### config.mk
export PLATFORM = asap7
export DESIGN_NAME = keccak_stream_host
export DESIGN_NICKNAME = d
export VERILOG_FILES = /design/src/rtl/keccak_stream_host.sv
export SDC_FILE = /design/constraint.sdc
export NUM_CORES = 1
export LEC_CHECK = 0
export BUFFER_PORTS_ARGS = -buffer_cell BUFx2_ASAP7_75t_R
export CELL_PAD_IN_SITES_DETAIL_PLACEMENT = 2
export CELL_PAD_IN_SITES_GLOBAL_PLACEMENT = 2
export CORE_MARGIN = 1.2
export CORE_UTILIZATION = 38
export CORNER = WC
export CTS_CLUSTER_DIAMETER = 30
export CTS_CLUSTER_SIZE = 16
export DETAILED_ROUTE_END_ITERATION = 10
export GPL_ROUTABILITY_DRIVEN = 0
export PLACE_DENSITY = 0.92
export SLEW_MARGIN = 30
export SYNTH_ARGS = -nofsm -noshare
export SYNTH_HDL_FRONTEND = slang
export SYNTH_SLANG_ARGS = --single-unit
### constraint.sdc
# times in ps, capacitances in fF
create_clock -name i_clk -period 856 [get_ports i_clk]
set_input_delay 42.8 -clock i_clk [delete_from_list [all_inputs] [get_ports i_clk]]
set_output_delay 42.8 -clock i_clk [all_outputs]
set_load 1 [all_outputs]
### src/rtl/keccak_stream_host.sv
// keccak_stream_host
//   Host-side driver for the Keccak sponge core. Fetches a message from a
//   word-addressed source memory, streams it into the core's input-bytes
//   handshake, then writes the squeezed output words to a destination memory
//   and reports completion.
//
//   Optional feature macro: KECCAK_HOST_TIMEOUT_EN
//     defined   : a no-progress watchdog aborts the transaction after
//                 TIMEOUT_CYC stalled cycles (o_error, no o_done).
//     undefined : the block waits indefinitely.
//
// Ports
//   i_clk, i_rst                  clock, synchronous active-high reset
//   i_start, i_mode, i_msg_len,   command strobe and transaction parameters
//   i_out_len
//   o_mem_rd/o_mem_addr/i_mem_rdata   source read port (1-cycle read latency)
//   o_dout_we/o_dout_addr/o_dout_data destination write port (registered)
//   o_busy, o_done, o_error       status
//   o_k_mode/o_k_ibytes_len/o_k_obytes_len   core configuration
//   o_k_ibytes/_valid, i_k_ibytes_ready      core input handshake
//   i_k_obytes/_valid, i_k_obytes_done       core output stream
module keccak_stream_host #(
    parameter int TIMEOUT_CYC = 1024
) (
    input  logic        i_clk,
    input  logic        i_rst,
    input  logic        i_start,
    input  logic [1:0]  i_mode,
    input  logic [10:0] i_msg_len,
    input  logic [9:0]  i_out_len,
    output logic        o_mem_rd,
    output logic [7:0]  o_mem_addr,
    input  logic [63:0] i_mem_rdata,
    output logic        o_dout_we,
    output logic [6:0]  o_dout_addr,
    output logic [63:0] o_dout_data,
    output logic        o_busy,
    output logic        o_done,
    output logic        o_error,
    output logic [1:0]  o_k_mode,
    output logic [10:0] o_k_ibytes_len,
    output logic [9:0]  o_k_obytes_len,
    output logic [63:0] o_k_ibytes,
    output logic        o_k_ibytes_valid,
    input  logic        i_k_ibytes_ready,
    input  logic [63:0] i_k_obytes,
    input  logic        i_k_obytes_valid,
    input  logic        i_k_obytes_done
);
    typedef enum logic [1:0] {S_IDLE, S_CFG, S_FEED, S_DRAIN} state_t;

    state_t      r_state;
    logic        r_busy, r_done, r_error;
    logic [1:0]  r_k_mode;
    logic [10:0] r_k_ilen;
    logic [9:0]  r_k_olen;
    logic        r_empty;        // zero-length message
    logic [8:0]  r_n_xfer;       // input transfers required (>= 1)
    logic [8:0]  r_fetched;      // reads issued, also the next read address
    logic [8:0]  r_xfer;         // input transfers completed
    logic [63:0] r_fifo [2];
    logic        r_rptr, r_wptr;
    logic [1:0]  r_cnt;          // words held in the FIFO
    logic        r_pend;         // read issued last cycle; data on i_mem_rdata now
    logic        r_dout_we;
    logic [6:0]  r_dout_addr, r_wr_ptr;
    logic [63:0] r_dout_data;

    logic        w_feed, w_rd, w_valid, w_xfer, w_push, w_pop, w_last, w_out_wr;
    logic        w_bad, w_timeout;
    logic [11:0] w_len_rnd;
    logic [8:0]  w_n_in;
    logic [9:0]  w_olen;
    logic [2:0]  w_rem;
    logic [63:0] w_raw, w_mask, w_head;

    assign w_len_rnd = {1'b0, i_msg_len} + 12'd7;
    assign w_n_in    = w_len_rnd[11:3];
    assign w_olen    = (i_mode == 2'b10) ? 10'd32 :
                       (i_mode == 2'b11) ? 10'd64 : i_out_len;
    assign w_bad     = !i_mode[1] && (i_out_len == 10'd0);

    assign w_feed   = (r_state == S_FEED);
    // In-flight reads count against FIFO space so a stalled consumer never
    // overflows the two entries.
    assign w_rd     = w_feed && !r_empty && (r_fetched < r_n_xfer) &&
                      ((r_cnt + {1'b0, r_pend}) < 2'd2);
    // Fall-through: returning read data is presented the cycle it arrives
    // when the FIFO is empty, giving 1 word/cycle with one read in flight.
    assign w_valid  = w_feed && (r_empty || (r_cnt != 2'd0) || r_pend);
    assign w_raw    = (r_cnt != 2'd0) ? r_fifo[r_rptr] : i_mem_rdata;
    assign w_last   = (r_xfer == r_n_xfer - 9'd1);
    assign w_rem    = r_k_ilen[2:0];
    // Byte 0 sits in [63:56]; keep the leading w_rem bytes of the last word.
    assign w_mask   = (w_last && (w_rem != 3'd0)) ?
                      ~(64'hFFFF_FFFF_FFFF_FFFF >> {w_rem, 3'b000}) : '1;
    assign w_head   = r_empty ? '0 : (w_raw & w_mask);
    assign w_xfer   = w_valid && i_k_ibytes_ready;
    assign w_push   = r_pend && !((r_cnt == 2'd0) && w_xfer);
    assign w_pop    = w_xfer && (r_cnt != 2'd0);
    assign w_out_wr = (w_feed || (r_state == S_DRAIN)) && i_k_obytes_valid;

`ifdef KECCAK_HOST_TIMEOUT_EN
    logic [15:0] r_idle;
    logic        w_active, w_prog;

    assign w_active  = w_feed || (r_state == S_DRAIN);
    assign w_prog    = w_feed ? w_xfer : i_k_obytes_valid;
    assign w_timeout = w_active && !w_prog && (r_idle == 16'(TIMEOUT_CYC - 1));

    always_ff @(posedge i_clk) begin
        if (i_rst || !w_active || w_prog || w_timeout) r_idle <= '0;
        else                                           r_idle <= r_idle + 16'd1;
    end
`else
    assign w_timeout = 1'b0;
`endif

    always_ff @(posedge i_clk) begin
        if (i_rst) begin
            r_state     <= S_IDLE;
            r_busy      <= 1'b0;
            r_done      <= 1'b0;
            r_error     <= 1'b0;
            r_k_mode    <= '0;
            r_k_ilen    <= '0;
            r_k_olen    <= '0;
            r_empty     <= 1'b0;
            r_n_xfer    <= '0;
            r_fetched   <= '0;
            r_xfer      <= '0;
            r_fifo[0]   <= '0;
            r_fifo[1]   <= '0;
            r_rptr      <= 1'b0;
            r_wptr      <= 1'b0;
            r_cnt       <= '0;
            r_pend      <= 1'b0;
            r_dout_we   <= 1'b0;
            r_dout_addr <= '0;
            r_wr_ptr    <= '0;
            r_dout_data <= '0;
        end else begin
            r_done    <= 1'b0;
            r_error   <= 1'b0;
            r_dout_we <= 1'b0;
            if (w_out_wr) begin
                r_dout_we   <= 1'b1;
                r_dout_data <= i_k_obytes;
                r_dout_addr <= r_wr_ptr;
                r_wr_ptr    <= r_wr_ptr + 7'd1;
            end
            case (r_state)
                S_IDLE: begin
                    // busy lingers one cycle after done/error, then drops
                    r_busy <= 1'b0;
                    if (i_start && !r_busy) begin
                        r_busy <= 1'b1;
                        if (w_bad) begin
                            r_error <= 1'b1;
                        end else begin
                            r_k_mode <= i_mode;
                            r_k_ilen <= i_msg_len;
                            r_k_olen <= w_olen;
                            r_empty  <= (i_msg_len == 11'd0);
                            r_n_xfer <= (i_msg_len == 11'd0) ? 9'd1 : w_n_in;
                            r_state  <= S_CFG;
                        end
                    end
                end
                S_CFG: begin
                    r_fetched <= '0;
                    r_xfer    <= '0;
                    r_cnt     <= '0;
                    r_rptr    <= 1'b0;
                    r_wptr    <= 1'b0;
                    r_pend    <= 1'b0;
                    r_wr_ptr  <= '0;
                    r_state   <= S_FEED;
                end
                S_FEED: begin
                    r_pend <= w_rd;
                    if (w_rd) r_fetched <= r_fetched + 9'd1;
                    if (w_push) begin
                        r_fifo[r_wptr] <= i_mem_rdata;
                        r_wptr         <= ~r_wptr;
                    end
                    if (w_pop) r_rptr <= ~r_rptr;
                    r_cnt <= r_cnt + 2'(w_push) - 2'(w_pop);
                    if (w_xfer) begin
                        r_xfer <= r_xfer + 9'd1;
                        if (w_last) r_state <= S_DRAIN;
                    end
                end
                S_DRAIN: begin
                    if (i_k_obytes_done) begin
                        r_done  <= 1'b1;
                        r_state <= S_IDLE;
                    end
                end
                default: r_state <= S_IDLE;
            endcase
            if (w_timeout) begin
                r_error <= 1'b1;
                r_state <= S_IDLE;
                r_cnt   <= '0;
                r_pend  <= 1'b0;
                r_rptr  <= 1'b0;
                r_wptr  <= 1'b0;
            end
        end
    end

    assign o_mem_rd         = w_rd;
    assign o_mem_addr       = r_fetched[7:0];
    assign o_k_ibytes_valid = w_valid;
    assign o_k_ibytes       = w_valid ? w_head : '0;
    assign o_dout_we        = r_dout_we;
    assign o_dout_addr      = r_dout_addr;
    assign o_dout_data      = r_dout_data;
    assign o_busy           = r_busy;
    assign o_done           = r_done;
    assign o_error          = r_error;
    assign o_k_mode         = r_k_mode;
    assign o_k_ibytes_len   = r_k_ilen;
    assign o_k_obytes_len   = r_k_olen;
endmodule

==> results of run 1 <==
-- cell families (layout without fill, tap and decap cells) --
family | after synthesis | in the layout | share of synthesized area [%]
buffers and inverters | 494 | 975 | 14.4
flip-flops | 269 | 269 | 39.1
AO/OA/AOI/OAI | 572 | 572 | 31.1
adder cells (fa/ha/maj) | 2 | 2 | 0.131
XOR/XNOR | 28 | 28 | 2.25
AND/OR/NAND/NOR | 289 | 289 | 13.0
-- final timing paths --
| path | cells past startpoint | from | endpoint | slack [ps] |
|---|---|---|---|---|
| max | 8 | r_n_xfer[2] | o_k_ibytes[55] | 91 |
| min | 4 | i_mem_rdata[16] | r_fifo[0][16] | 7 |
| max reg2reg | 6 | r_state[1] | r_fetched[8] | 236 |
| min reg2reg | 1 | r_xfer[7] | r_xfer[7] | 97 |
-- per-layer routing --
metal  up-vias  global-route usage [%]  part of all wire, %
M7           -                       0                    0
M6           0                       0                    0
M5           0                    4.14                  6.0
M4         316                    2.88                  6.8
M3         925                    28.8                   54
M2        9545                    23.4                   33
M1        6385                       -                    -
-- timing repair --
action                                 CTS  global route
gates resized for setup                  0             0
endpoints found under the hold margin  222             1
hold buffers                           314             1
-- state kept, by name (all words and copies together) (netlist names), 2 cells and up, named ones only --
name / count
r_cnt: 2
o_dout_addr: 7
r_state: 2
o_k_ibytes_len: 11
o_k_mode: 2
r_fifo: 128
o_dout_data: 64
r_xfer: 9
r_wr_ptr: 7
r_fetched: 9
o_k_obytes_len: 10
r_n_xfer: 9
-- cells in the mapped netlist (2+ instances only) --
master                number  area, sq um
OAI21x1_ASAP7_75t_R       70         8.16
OA21x2_ASAP7_75t_R        83         8.47
OA31x2_ASAP7_75t_R         3        0.656
BUFx3_ASAP7_75t_R         10        0.875
OR2x2_ASAP7_75t_R          7        0.612
AO222x2_ASAP7_75t_R        3        0.525
MAJx2_ASAP7_75t_R          2        0.262
OR3x1_ASAP7_75t_R         24         2.10
INVx4_ASAP7_75t_R          2        0.175
XOR2x2_ASAP7_75t_R         9         1.44
NAND2x1_ASAP7_75t_R       87         7.61
AND2x2_ASAP7_75t_R        84         7.35
AND5x1_ASAP7_75t_R         2        0.233
BUFx2_ASAP7_75t_R        213         15.5
AO32x1_ASAP7_75t_R         2        0.233
AND3x2_ASAP7_75t_R         2        0.204
AOI211x1_ASAP7_75t_R       3        0.525
XNOR2x1_ASAP7_75t_R        2        0.350
AOI22x1_ASAP7_75t_R        2        0.292
NOR2x1_ASAP7_75t_R        10        0.875
AO22x1_ASAP7_75t_R        64         8.40
XNOR2x2_ASAP7_75t_R       17         2.73
AND4x1_ASAP7_75t_R         7        0.714
AOI21x1_ASAP7_75t_R        6        0.700
DFFHQNx1_ASAP7_75t_R     269         78.4
OR4x1_ASAP7_75t_R         13         1.33
AND3x1_ASAP7_75t_R        44         3.85
OA211x2_ASAP7_75t_R      168         19.6
INVx1_ASAP7_75t_R        263         11.5
BUFx6f_ASAP7_75t_R         4        0.583
AO21x1_ASAP7_75t_R       165         14.4
OR5x1_ASAP7_75t_R          5        0.583
-- layout make-up --
type / count / area [sq um]
Multi-Input combinational cell: 891 / 93.2
Timing Repair Buffer: 679 / 52.0
Fill cell: 3471 / 272
Tap cell: 168 / 4.90
Sequential cell: 269 / 78.5
Clock buffer: 30 / 7.09
Inverter: 266 / 11.8
-- worst register-to-register path: stages (launching register included) --
cell	delay (ps)
DFFHQNx1_ASAP7_75t_R	125
INVx3_ASAP7_75t_R	100
NAND2x1_ASAP7_75t_R	62
OR5x1_ASAP7_75t_R	93
AO221x1_ASAP7_75t_R	101
OR5x1_ASAP7_75t_R	89
NAND3x1_ASAP7_75t_R	29
-- stage by stage --
stage                     std cells  hold WS [ps]  util, %
after floorplan                1654          54.3        -
after detailed placement       1951          84.8     41.5
final                          2303          7.15     47.6
after global routing           2303          1.28     47.6
after CTS                      2295         0.136     47.3
after global placement         1941          83.9     41.2
-- power groups by stage --
stage                     combinational, W  sequential [W]  clock, W
after global placement           0.0000899        0.000323         0
after detailed placement         0.0000919        0.000324         0
after global routing              0.000120        0.000315  0.000250
after floorplan                  0.0000729        0.000322         0
final                             0.000115        0.000315  0.000241
after CTS                         0.000111        0.000315  0.000241
==> impl.org, run 1 <==
** Routing
- The routed layout has 17171 vias.
- In the routed design, unresolved DRC markers number 0.
- The first TritonRoute pass finished after 4 iterations.
- Post-route antenna net violation count :: 0
- In the final routing, the length of wire on M2 measures 2310 um.
- After detailed routing, the average wire length per cell comes to 3.01 um.
- Drt total wl :: 6940 um
- M3 Routed Length :: 3740 um
- After detailed routing, the number of vias per cell comes to 7.46.
- Initial drt markers :: 297
- Length of routed M4 wiring :: 471 um

** Critical path
- CP arrival :: 723 ps
- Most used cell, CP :: AND3x2_ASAP7_75t_R
- For the worst setup path, the data required time is 813 ps.
- Grouping stages by cell kind, the critical path spends the most delay in simple AND/OR/NAND/NOR gates.
- Walking the worst path, the cells encountered are AND4x2 -> AND3x2 -> AND2x2 -> XNOR2x2 -> OR4x1 -> OR3x2 -> AND3x2 -> BUFx2.
- STA classifies the critical path startpoint as a register.
- On the critical path, the stage with the largest delay is an instance of DFFHQNx1_ASAP7_75t_R.
- Max Fanout on Critical Path :: 8
- STA classifies the critical path endpoint as an output pin.
- Critical path type :: register to output pin
- Largest incremental delay on the critical path :: 116 ps
- Together, buffers and inverters on the worst path number 1.

** Global route
- Overall Global Routing Usage :: 12.3%
- Entering global routing, the biggest net connects 74 pins.
- Number of global-route vias before repair :: 17245
- For this run the aggregate overflow at the end of global routing stands at 0.
- Wire length of the first global-routing pass :: 10000 um

** Timing
- Setup slack on the critical path of the routed design comes to 90.6 ps.
- The final hold violation count came to 0.
- Counting I/O delays and the setup requirement, the final critical path takes 765 ps.
- Setup violations remaining at the end of the flow were counted as 0.
- Maximum clock skew at final layout :: 11.4 ps
- For the pin with the worst max-slew slack, the measured transition is 214 ps.
- Based on the critical path, the design can be clocked at up to 1310 MHz.
- Number of max-slew violations in the final report :: 0
- The worst pin sits at a relative slew slack of 33.0%.
- Total Neg Setup Slack :: 0 ps
- Tcrit/Tclk final :: 89.4%
- Setup repair after global routing missed its margin :: false

** Placed design
- Summed over all nets, the half-perimeter wirelength after detailed placement is 3940 um.
- Post-placement cell area :: 216 sq um
- Post-Place Setup Slack :: 232 ps
- Buffers on Ports :: 328

** Synth
- The number of nets in the synthesized netlist is 1811.
- Yosys reg bits :: 269
- Summing every instance area after synthesis gives 200 sq um.
- Post-Synthesis Mean Instance Area :: 0.121 sq um
- Synthesis produced 1654 cells.
- In this run, distinct cell masters in the synthesized netlist total 41.
- For this run, the number of Yosys warnings is 1.
- Commonest register cell after synthesis :: DFFHQNx1_ASAP7_75t_R
- Seq/Total Area, Yosys :: 39.1%
- Share of synthesized flip-flops with an asynchronous set or reset :: 0%

** Flow run
- The tool flagged a number of max-cap violations equal to 0.

** Power and ir drop
- Total Power Consumption :: 0.000671 W
- The analysis attributes to net switching a power of 0.000166 W.
- The clock network burns 35.9% of the power.
- The internal power of the cells totals 0.000501 W.
- Worst ir drop on vdd :: 1.13 mV
- Fraction of power consumed by combinational cells :: 17.2%
- Leak Pwr :: 3650 nW
- In this run, flip-flops and latches consume 46.9% of the power.
- Switch share :: 24.7%
- Dividing total power by cell area gives a power density of 2710 nW/um^2.

** Clocking
- The longest clock path from root to sink contains 3 buffers.
- Clock latency on the worst-skew pair, taken at its later pin, is 127 ps.
- Cts bufs inserted :: 20
- Buffer cell driving the clock tree root :: BUFx8_ASAP7_75t_R
- In this run the post-CTS setup repair buffer count came out at 0.
- Clock slew at reported path FFs :: 20 ps
- CTS sink cnt :: 269
- CTS built an H-tree with a depth of 1.
- Clock tree from TritonCTS :: done

** Finish
- Synthesis-to-finish area growth :: 23.4%
- In the layout the commonest cells are BUFx2_ASAP7_75t_R, DFFHQNx1_ASAP7_75t_R, INVx1_ASAP7_75t_R.
- Leaving out fill and tap cells, the most frequent cell in the layout is BUFx2_ASAP7_75t_R.
- Count of antenna diodes in the layout :: 0
- Fraction of final layout cells sized beyond drive strength 1 :: 51.3%
- For this run, the post-layout net count is 2284.
- Final Cell Area :: 247 sq um

** Die
- FP Rows :: 84
- The core region is 519 sq um.
- Height of the chip :: 25.4 um
- Io pins :: 329
- The die covers 644 sq um.
- Die W :: 25.4 um
- Initial standard-cell utilization of the core :: 38.6%

** Min path
- The min-delay analysis places its worst path in the category primary input to register.

** Run status
- Outcome :: finished clean
No activity file was read; power rests on OpenSTA's default activity.
==> inputs of run 2 (changes only) <==
--- a/config.mk
+++ b/config.mk
@@ -11,7 +11,7 @@
 export CORE_MARGIN = 1.2
 export CORE_UTILIZATION = 38
 export CORNER = WC
-export CTS_CLUSTER_DIAMETER = 30
+export CTS_CLUSTER_DIAMETER = 25
 export CTS_CLUSTER_SIZE = 16
 export DETAILED_ROUTE_END_ITERATION = 10
 export GPL_ROUTABILITY_DRIVEN = 0
==> constraint.sdc (replaced) <==
# times in ps, capacitances in fF
create_clock -name i_clk -period 856 [get_ports i_clk]
set_input_delay 42.8 -clock i_clk [delete_from_list [all_inputs] [get_ports i_clk]]
set_output_delay 42.8 -clock i_clk [all_outputs]
set_load 2 [all_outputs]
==> run 2 against run 1 <==
Against the previous run:
- wire length increased by 0.17%
- die area unchanged
- combinational power up 4%
- register-to-register slack got worse by 3 ps
- non-clock buffer count is 4 lower
- critical endpoint is now o_k_ibytes[52]
- largest power group unchanged
- highest routed layer unchanged
==> impl.org, run 2 (synthesized netlist as in run 1, its figures left out) <==
** Finish
- The number of filler cells placed in the layout is 3463 (was 3471).
- Leading cell type in the layout, fill and taps excluded :: BUFx2_ASAP7_75t_R (unchanged)
- Nets@finish :: 2280 (was 2284)
- Flip-flop count of the largest register, all copies and words added :: 128 (unchanged)
- The end-of-flow core utilization was 47.8% (was 47.6%).
- Leading cell types in the layout, fill and taps excluded :: BUFx2_ASAP7_75t_R, DFFHQNx1_ASAP7_75t_R, INVx1_ASAP7_75t_R (unchanged)
- Fraction of final layout cells sized beyond drive strength 1 :: 51.2% (was 51.3%)
- Synthesis-to-finish area growth :: 23.8% (was 23.4%)
- The register with the most flip-flops was r_fifo (unchanged).
- The number of antenna diodes was 0 (unchanged).

** Critical path
- Startpoint of the worst-slack reg-to-reg timing path :: r_state[1] (unchanged)
- Endpoint of the lowest-slack register-to-register path :: r_fetched[8] (unchanged)
- The last element of the critical path is o_k_ibytes[52] (was o_k_ibytes[55]).
- The data required time of the worst path was 813 ps (about the same).
- The cell with the biggest individual delay on the critical path is DFFHQNx1_ASAP7_75t_R (unchanged).
- The data arrival time of the critical path was 734 ps (was 723 ps).
- Critical path type :: register to output pin (unchanged)
- The worst setup slack for register-to-register paths came to 233 ps (was 236 ps).
- Largest incremental delay on the critical path :: 114 ps (was 116 ps)
- Cell breakdown of the critical path: AND4x2 -> AND3x2 -> AND2x2 -> XNOR2x2 -> OR4x1 -> OR3x2 -> AND3x1 -> BUFx2 (was AND4x2 -> AND3x2 -> AND2x2 -> XNOR2x2 -> OR4x1 -> OR3x2 -> AND3x2 -> BUFx2).
- The critical-path maximum fanout came to 8 (unchanged).
- Critical path launch point type :: register (unchanged)
- Stages on the worst setup path :: 8 (unchanged)
- Top delay family on crit path :: simple AND/OR/NAND/NOR gates (unchanged)
- The timing startpoint of the critical path is r_n_xfer[2] (unchanged).
- Kind of end point of the critical path :: output pin (unchanged)
- Count of buffering cells on the critical path with inverters included :: 1 (unchanged)
- Depth of the most critical reg-to-reg path :: 6 (unchanged)

** Clocking
- Clock tree from TritonCTS :: done (unchanged)
- The maximum level of the CTS H-tree is 1 (unchanged).
- Max Buffers Root-to-Sink :: 3 (unchanged)
- CTS sink cnt :: 269 (unchanged)
- The setup fix buffers added after clock tree synthesis is 0 (unchanged).
- Cts bufs inserted :: 20 (unchanged)
- The clock transition time at the flip-flop clock pins of the worst setup and hold paths is 23 ps (was 20 ps).
- The clock root buffer master is BUFx8_ASAP7_75t_R (unchanged).
- The clock network latency to the later pin of the worst-skew pair was 127 ps (about the same).

** Timing
- Minimum hold slack :: 6.46 ps (was 7.15 ps)
- The worst-case clock skew was 11.8 ps (was 11.4 ps).
- Setup repair after global routing missed its margin: false (unchanged).
- Final hold violation count :: 0 (unchanged)
- The final period utilization came to 90.7% (was 89.4%).
- The worst-case headroom to the max-slew limit was 36.8% (was 33.0%).
- Clock period minus worst slack :: 777 ps (was 765 ps)
- The fmax is 1290 MHz (was 1310 MHz).
- Slew at the pin closest to its max-slew limit :: 202 ps (was 214 ps)
- The final setup violation count was 0 (unchanged).
- The summed negative setup slack over all endpoints is 0 ps (unchanged).
- The max-slew violation count is 0 (unchanged).

** Flow run
- The number of maximum-capacitance constraint violations was 0 (unchanged).

** Routing
- The number of nets still failing antenna checks after routing is 0 (unchanged).
- The amount of wire on M4 after detailed routing was 444 um (was 471 um).
- The ratio of routed vias to standard cells was 7.46 (about the same).
- Number of design rule violations left after detail routing :: 0 (unchanged)
- The vias after detailed routing is 17138 (was 17171).
- M3 Routed Length :: 3800 um (was 3740 um)
- Total routed wire length on the M2 layer :: 2310 um (about the same)
- The violation count after the first detailed-routing iteration was 321 (was 297).
- Average wire per cell in the routed design :: 3.02 um (was 3.01 um)
- Drt total wl :: 6950 um (was 6940 um)
- The number of iterations in the first detailed-routing pass was 4 (unchanged).

** Global route
- Maximum number of pins on one net before global-route repair :: 74 (unchanged)
- The first-pass GRT wire length is 10200 um (was 10000 um).
- The overflow left after global routing was 0 (unchanged).
- Number of global-route vias before repair :: 17291 (was 17245)
- The global-route usage over all layers is 12.5% (was 12.3%).

** Die
- Height of the chip :: 25.4 um (unchanged)
- Standard cell core area :: 519 sq um (unchanged)
- Io pins :: 329 (unchanged)
- The effective utilization at floorplan is 38.6% (unchanged).
- Floorplan die area :: 644 sq um (unchanged)
- The count of standard-cell rows came to 84 (unchanged).
- The overall die width is 25.4 um (unchanged).

** Placed design
- Placed wire-length estimate :: 3900 um (was 3940 um)
- Buffers on Ports :: 328 (unchanged)

** Min path
- The class of the most critical hold timing path is primary input to register (unchanged).

** Power and ir drop
- Power Dens Cells :: 2710 nW/um^2 (about the same)
- Worst ir drop on vdd :: 1.12 mV (was 1.13 mV)
- Leak Pwr :: 3680 nW (was 3650 nW)

** Run status
- Outcome :: finished clean (unchanged)
-- run 2: cell count changes in the layout (fill, tap and decap cells not counted) --
cell / change
BUFx16f_ASAP7_75t_R: +1
BUFx4f_ASAP7_75t_R: +1
BUFx6f_ASAP7_75t_R: -4
BUFx5_ASAP7_75t_R: +3
BUFx10_ASAP7_75t_R: +1
BUFx12f_ASAP7_75t_R: +4
BUFx12_ASAP7_75t_R: +1
BUFx3_ASAP7_75t_R: -2
BUFx2_ASAP7_75t_R: -10
-- run 2: cell type report --
type	count	area (sq um)	share of cell area, %
multi-input combinational	891	93.2	37.6
sequential	269	78.5	31.6
tap	168	4.90	1.97
timing repair buffer	675	52.8	21.3
inverter	266	11.8	4.75
clock buffer	29	7.01	2.83
-- run 2: layer usage --
metal  vias up  share of wire, %  GRT usage [%]
M1        6376                 -              -
M2        9571                33           23.5
M3         892                55           29.6
M4         299               6.4           2.66
M5           0               5.6           4.08
M6           0                 0              0
M7           -                 0              0
-- run 2: timing repair --
action | CTS | global route
resized for setup | 0 | 0
hold buffers | 306 | 1
hold endpoints to repair | 223 | 1
-- run 2: worst reg2reg max path, stage by stage, from the launching register on --
cell                  delay (ps)
DFFHQNx1_ASAP7_75t_R         125
INVx3_ASAP7_75t_R             97
NAND2x1_ASAP7_75t_R           64
OR5x1_ASAP7_75t_R             92
AO221x1_ASAP7_75t_R          102
OR5x1_ASAP7_75t_R             90
NAND3x1_ASAP7_75t_R           30
-- run 2: power breakdown --
group | total, W | switching, W | internal [W] | leakage, nW
Clock | 0.000238 | 0.000107 | 0.000132 | 148
Combinational | 0.000120 | 0.0000557 | 0.0000617 | 2840
Sequential | 0.000315 | 0.00000627 | 0.000308 | 689
Total | 0.000674 | 0.000169 | 0.000501 | 3680
-- run 2: how the worst min path moves through the flow --
stage	slack [ps]	end	depth (start not counted)	from
after floorplan	54	r_fifo[0][0]	1	i_mem_rdata[0]
after global placement	84	r_fifo[0][4]	2	i_mem_rdata[4]
after detailed placement	85	r_fifo[0][9]	2	i_mem_rdata[9]
after CTS	0.09	r_fifo[0][18]	4	i_mem_rdata[18]
after global routing	0.9	o_k_obytes_len[9]	4	i_out_len[9]
final	6	r_fifo[0][32]	4	i_mem_rdata[32]
-- run 2: through the flow --
| stage | total power, W | std cells | cell area, sq um | setup WS (ps) |
|---|---|---|---|---|
| after global routing | 0.000689 | 2298 | 248 | 55.8 |
| after detailed placement | 0.000419 | 1946 | 215 | 213 |
| final | 0.000674 | 2298 | 248 | 79.3 |
| after floorplan | 0.000398 | 1654 | 200 | 311 |
| after CTS | 0.000668 | 2281 | 244 | 75.9 |
| after global placement | 0.000417 | 1939 | 214 | 227 |
